$ cat src/rtl/div_unit_pkg.sv
// Shared constants and state encoding for the iterative divider.
// Signed operation is enabled by defining DIV_UNIT_SIGNED_EN.
package div_unit_pkg;

  localparam logic [5:0] ALUCTRL_DIV = 6'h34;
  localparam int         DEF_WIDTH   = 32;

  typedef enum logic [1:0] {
    S_IDLE,
    S_CALC,
    S_FIX,
    S_DONE
  } state_t;

endpackage

$ cat src/rtl/div_unit_step.sv
// One restoring shift-subtract step of the divider.
// Purely combinational; instantiated once by div_unit.
module div_step #(
  parameter int WIDTH = 32
) (
  input  logic [WIDTH-1:0] i_rem,
  input  logic             i_bit,
  input  logic [WIDTH-1:0] i_div,
  output logic [WIDTH-1:0] o_rem,
  output logic             o_q
);

  logic [WIDTH:0] w_trial;
  logic [WIDTH:0] w_diff;

  assign w_trial = {i_rem, i_bit};
  assign w_diff  = w_trial - {1'b0, i_div};

  // Partial remainder stays below the divisor, so the top bit of the
  // difference is a clean borrow flag.
  assign o_q   = ~w_diff[WIDTH];
  assign o_rem = o_q ? w_diff[WIDTH-1:0] : w_trial[WIDTH-1:0];

endmodule

$ cat src/rtl/div_unit.sv
// Multi-cycle restoring divider with fixed latency and held results.
// Define DIV_UNIT_SIGNED_EN for two's-complement operation.
module div_unit
  import div_unit_pkg::*;
#(
  parameter int WIDTH = DEF_WIDTH
) (
  input  logic             clk,
  input  logic             rst,
  input  logic [5:0]       alu_ctrl,
  input  logic             start,
  input  logic             flush,
  input  logic [WIDTH-1:0] op_a,
  input  logic [WIDTH-1:0] op_b,
  output logic             busy,
  output logic             done,
  output logic             div_zero,
  output logic [WIDTH-1:0] quot,
  output logic [WIDTH-1:0] rem
);

  localparam logic [5:0] CNT_MAX = 6'(WIDTH);

  state_t r_state;
  state_t w_next;

  logic [5:0]       r_cnt;
  logic [WIDTH-1:0] r_div;
  logic [WIDTH-1:0] r_quo_w;
  logic [WIDTH-1:0] r_rem_w;
  logic             r_neg_q;
  logic             r_neg_r;
  logic [WIDTH-1:0] r_quot;
  logic [WIDTH-1:0] r_rem;
  logic             r_div_zero;

  logic             w_accept;
  logic             w_zero;
  logic             w_sa;
  logic             w_sb;
  logic [WIDTH-1:0] w_mag_a;
  logic [WIDTH-1:0] w_mag_b;
  logic [WIDTH-1:0] w_rem_nxt;
  logic             w_q_bit;
  logic [WIDTH-1:0] w_fix_q;
  logic [WIDTH-1:0] w_fix_r;

  assign w_accept = start && !flush
                 && (alu_ctrl == ALUCTRL_DIV)
                 && (r_state == S_IDLE || r_state == S_DONE);
  assign w_zero   = (op_b == '0);

`ifdef DIV_UNIT_SIGNED_EN
  assign w_sa = op_a[WIDTH-1];
  assign w_sb = op_b[WIDTH-1];
`else
  assign w_sa = 1'b0;
  assign w_sb = 1'b0;
`endif

  assign w_mag_a = w_sa ? -op_a : op_a;
  assign w_mag_b = w_sb ? -op_b : op_b;
  assign w_fix_q = r_neg_q ? -r_quo_w : r_quo_w;
  assign w_fix_r = r_neg_r ? -r_rem_w : r_rem_w;

  div_step #(
    .WIDTH (WIDTH)
  ) u_step (
    .i_rem (r_rem_w),
    .i_bit (r_quo_w[WIDTH-1]),
    .i_div (r_div),
    .o_rem (w_rem_nxt),
    .o_q   (w_q_bit)
  );

  always_ff @(posedge clk) begin
    if (rst) r_state <= S_IDLE;
    else     r_state <= w_next;
  end

  always_comb begin
    w_next = r_state;
    if (flush) begin
      w_next = S_IDLE;
    end else begin
      unique case (r_state)
        S_IDLE, S_DONE: begin
          if (w_accept) w_next = w_zero ? S_DONE : S_CALC;
          else          w_next = S_IDLE;
        end
        S_CALC: begin
          if (r_cnt == CNT_MAX) w_next = S_FIX;
        end
        S_FIX:   w_next = S_DONE;
        default: w_next = S_IDLE;
      endcase
    end
  end

  always_ff @(posedge clk) begin
    if (rst) begin
      r_cnt      <= '0;
      r_div      <= '0;
      r_quo_w    <= '0;
      r_rem_w    <= '0;
      r_neg_q    <= 1'b0;
      r_neg_r    <= 1'b0;
      r_quot     <= '0;
      r_rem      <= '0;
      r_div_zero <= 1'b0;
    end else if (w_accept) begin
      r_cnt   <= '0;
      r_div   <= w_mag_b;
      r_quo_w <= w_mag_a;
      r_rem_w <= '0;
      r_neg_q <= w_sa ^ w_sb;
      r_neg_r <= w_sa;
      // Zero divisor completes immediately with raw dividend as remainder.
      if (w_zero) begin
        r_quot     <= '1;
        r_rem      <= op_a;
        r_div_zero <= 1'b1;
      end
    end else if (!flush && r_state == S_CALC) begin
      if (r_cnt != CNT_MAX) begin
        r_rem_w <= w_rem_nxt;
        r_quo_w <= {r_quo_w[WIDTH-2:0], w_q_bit};
        r_cnt   <= r_cnt + 6'd1;
      end
    end else if (!flush && r_state == S_FIX) begin
      r_quot     <= w_fix_q;
      r_rem      <= w_fix_r;
      r_div_zero <= 1'b0;
    end
  end

  assign busy     = (r_state == S_CALC) || (r_state == S_FIX);
  assign done     = (r_state == S_DONE);
  assign div_zero = r_div_zero;
  assign quot     = r_quot;
  assign rem      = r_rem;

endmodule

$ cat config.mk
export PLATFORM = ihp-sg13g2
export DESIGN_NAME = div_unit
export DESIGN_NICKNAME = d
export VERILOG_FILES = /design/src/rtl/div_unit_pkg.sv /design/src/rtl/div_unit_step.sv /design/src/rtl/div_unit.sv
export SDC_FILE = /design/constraint.sdc
export NUM_CORES = 1
export LEC_CHECK = 0
export ABC_AREA = 0
export BUFFER_PORTS_ARGS = -buffer_cell sg13g2_buf_4
export CAP_MARGIN = 25
export CORE_ASPECT_RATIO = 1.75
export CORE_MARGIN = 35
export CORE_UTILIZATION = 65
export DETAILED_ROUTE_END_ITERATION = 12
export PLACE_DENSITY = 0.91
export SYNTH_ARGS = -nofsm -noshare
export SYNTH_HDL_FRONTEND = slang
export SYNTH_HIERARCHICAL = 1
export SYNTH_SLANG_ARGS = --single-unit
$ cat constraint.sdc
create_clock -name clk -period 5.2 [get_ports clk]
set_input_delay 0.78 -clock clk [delete_from_list [all_inputs] [get_ports clk]]
set_output_delay 0.78 -clock clk [all_outputs]
set_load 0.01 [all_outputs]
==> flow_summary.ini <==
[run_status]
status = complete, but fails checks
violations = max-fanout violations

[clock_network]
numCtsBuffers = 49
clock_path_buffers = 3
cts_hold_buffers = 0
tritoncts = built
cts_resized = 0
cts.clk_slew.worst_paths_ns = 0.03
root_buffer = buf_8
clock_sinks = 169
htreeDepth = 5
cts_setup_buffers = 0
clock_latency_ns = 0.38

[worst_setup_path]
reg2reg_from = r_div[0]$_SDFFE_PP0P_
endpoint = r_quo_w[0]$_SDFFE_PP0P_
worstSetupStartpoint = r_div[0]$_SDFFE_PP0P_
cp-end-kind = flop
rr_worst_depth = 17
cp-start-kind = flop
crit_fanout = 8
r2r_end = r_quo_w[0]$_SDFFE_PP0P_
path_class = flop to flop
arrival_ns = 3.63
rrSetupSlack_ns = 1.82
required_ns = 5.45

[global_routing]
grt_pass1_vias = 13642
antenna_found_initial = 0
grt_pass1_wl_um = 98300
grt_max_degree = 17
track_usage_pct = 12.3
grt-ovfl-total = 0

[sta]
clock.fmax_mhz = 296
finClkSkew_ns = 0.00973
maxSlewHeadroom_pct = 79.1
final.period_utilization_pct = 65.0
worst_pin_slew_ns = 0.525
period_needed_ns = 3.38
finalHoldViolCount = 0
setup_violations = 0
drv_fanout = 1
slew_violations = 0
rsz0062_at_grt = false
tns_ns = 0

[route]
via_count = 15208
wl_um = 65000
ant_nets = 0
drtIter0Drc = 1623
dr_wl_metal3_um = 26800
wl_per_cell_um = 30.9
drc = 0
vias_per_cell = 7.24
routed.top_layer = Metal5
drt-metal2-wl_um = 29800
wl_metal4_um = 8310
firstDrtPassIters = 5

[synthesis]
syn_area_um2 = 23300
synth_area_leader_cell = dfrbpq_1
synth_compound_area_share_pct = 17.1
ys_ff_latch = 169
yosys-top-cells-area = dfrbpq_1 35%, a21oi_1 7.7%, mux2_1 7.3%
ys_types = 41
ys_seq_area_share_pct = 35.5
synth-simple-area-share_pct = 27.9
ys_warn_count = 4
synth_xor_area_share_pct = 2.18
synthMuxAreaShare_pct = 7.47
synth.top_cell.area_share_pct = 35.5
synth_cells = 1702
synth_comb_area_leader = simple AND/OR/NAND/NOR gates
ys.flop_type = dfrbpq_1
syn_area_per_cell_um2 = 13.7

[place]
hpwl_um = 45400
io_buffer_count = 140
place_area_um2 = 26400
place_congestion = 0.544

[floorplan]
die_area_um2 = 68400
core_area_um2 = 35100
die_h_um = 321
start_util_pct = 66.4
nWellTaps = 0
die_w_um = 213
io_pins = 141
std_cell_rows = 65

[hold_path]
holdCritStartpoint = quot[28]$_SDFFE_PP0P_
hp-class = flop to flop

[power]
irDropWorstVdd_v = 0.00413
leakagePower_nw = 661
powerDensity_nw_per_um2 = 118

[finish]
final_common_cell = nand2_1
final_cell_area_um2 = 27900
area_delta_synth_final_pct = 19.5
nNetsFinal = 2167
final_cell_mix = 215 x nand2_1, 201 x buf_1, 197 x a21oi_1
diodes = 0
drive_gt1_share_pct = 9.67
nFillCells = 1352

[run]
maxCapViolCount = 0
## per-stage QoR
step	setup slack, ns	power, mW	utilization (%)	hold slack, ns	std cells
after floorplan	2.85	1.85	-	0.271	1870
after global placement	1.96	1.90	75.0	0.294	2042
after detailed placement	1.85	1.90	75.0	0.298	2042
after CTS	1.84	3.28	79.4	0.314	2100
after global routing	1.58	3.35	79.4	0.336	2100
final	1.82	3.29	79.4	0.314	2100
## per-layer routing
layer   vias up  GRT usage [%]
Metal1     6746              -
Metal2     7102           32.3
Metal3     1335           17.5
Metal4       25           1.06
Metal5        -              0
## area by class of cell
| type | count | area [µm²] | share of cell area (%) |
|---|---|---|---|
| Clock buffer | 49 | 1500 | 5.39 |
| Clock inverter | 9 | 49.0 | 0.176 |
| Inverter | 107 | 602 | 2.16 |
| Multi-Input combinational cell | 1256 | 12800 | 45.7 |
| Sequential cell | 169 | 8280 | 29.7 |
| Tie cell | 169 | 1230 | 4.40 |
| Timing Repair Buffer | 341 | 3490 | 12.5 |
## power breakdown
| group | switching (mW) | total, mW | internal (mW) |
|---|---|---|---|
| Sequential | 0.000776 | 1.76 | 1.76 |
| Combinational | 0.0823 | 0.135 | 0.0527 |
| Clock | 0.468 | 1.39 | 0.919 |
## how the worst min path moves through the flow
stage                                   endpoint  cells past startpoint
after detailed placement    quot[2]$_SDFFE_PP0P_                      2
after global routing       quot[28]$_SDFFE_PP0P_                      2
after global placement     r_div[0]$_SDFFE_PP0P_                      2
after CTS                  quot[28]$_SDFFE_PP0P_                      2
final                      quot[28]$_SDFFE_PP0P_                      2
after floorplan           r_div[21]$_SDFFE_PP0P_                      2
## cells by family (layout without fill, tap and decap cells)
kind of cell / after synthesis / in the layout
AND/OR/NAND/NOR: 731 / 731
AO/OA/AOI/OAI: 395 / 395
XOR/XNOR: 35 / 35
other: 1 / 169
flip-flops: 169 / 169
multiplexers: 95 / 95
buffers and inverters: 276 / 506
## registers in the layout, indices dropped and copies added, names as in the netlist
signal,cells
r_quo_w,32
r_state,2
r_div,32
r_rem_w,32
r_cnt,6
rem,32
quot,32
div_zero,1
## synthesized netlist by cell type (46+ instances only)
library cell  number
mux2_1            94
o21ai_1          111
buf_1            127
nand2_1          215
nor3_1            46
nor4_1            64
nand3_1           86
a221oi_1          60
inv_1            102
a21oi_1          197
dfrbpq_1         169
nor2b_1           68
nor2_1            85
nand4_1           59
## worst max-delay path, cell delays in order (launching register included)
cell and delay [ns]:
dfrbpq_1 0.20, nor2b_2 0.23, a221oi_1 0.15, a22oi_1 0.21, a221oi_1 0.21, or4_1 0.32
a21o_2 0.18, a221oi_1 0.18, or3_2 0.16, a21oi_2 0.11, nor2_2 0.20, buf_1 0.24
buf_1 0.23, buf_1 0.20, a21oi_1 0.11, xnor2_1 0.11, o21ai_1 0.12, a21oi_1 0.09
Power figures use the tool's default switching activity.
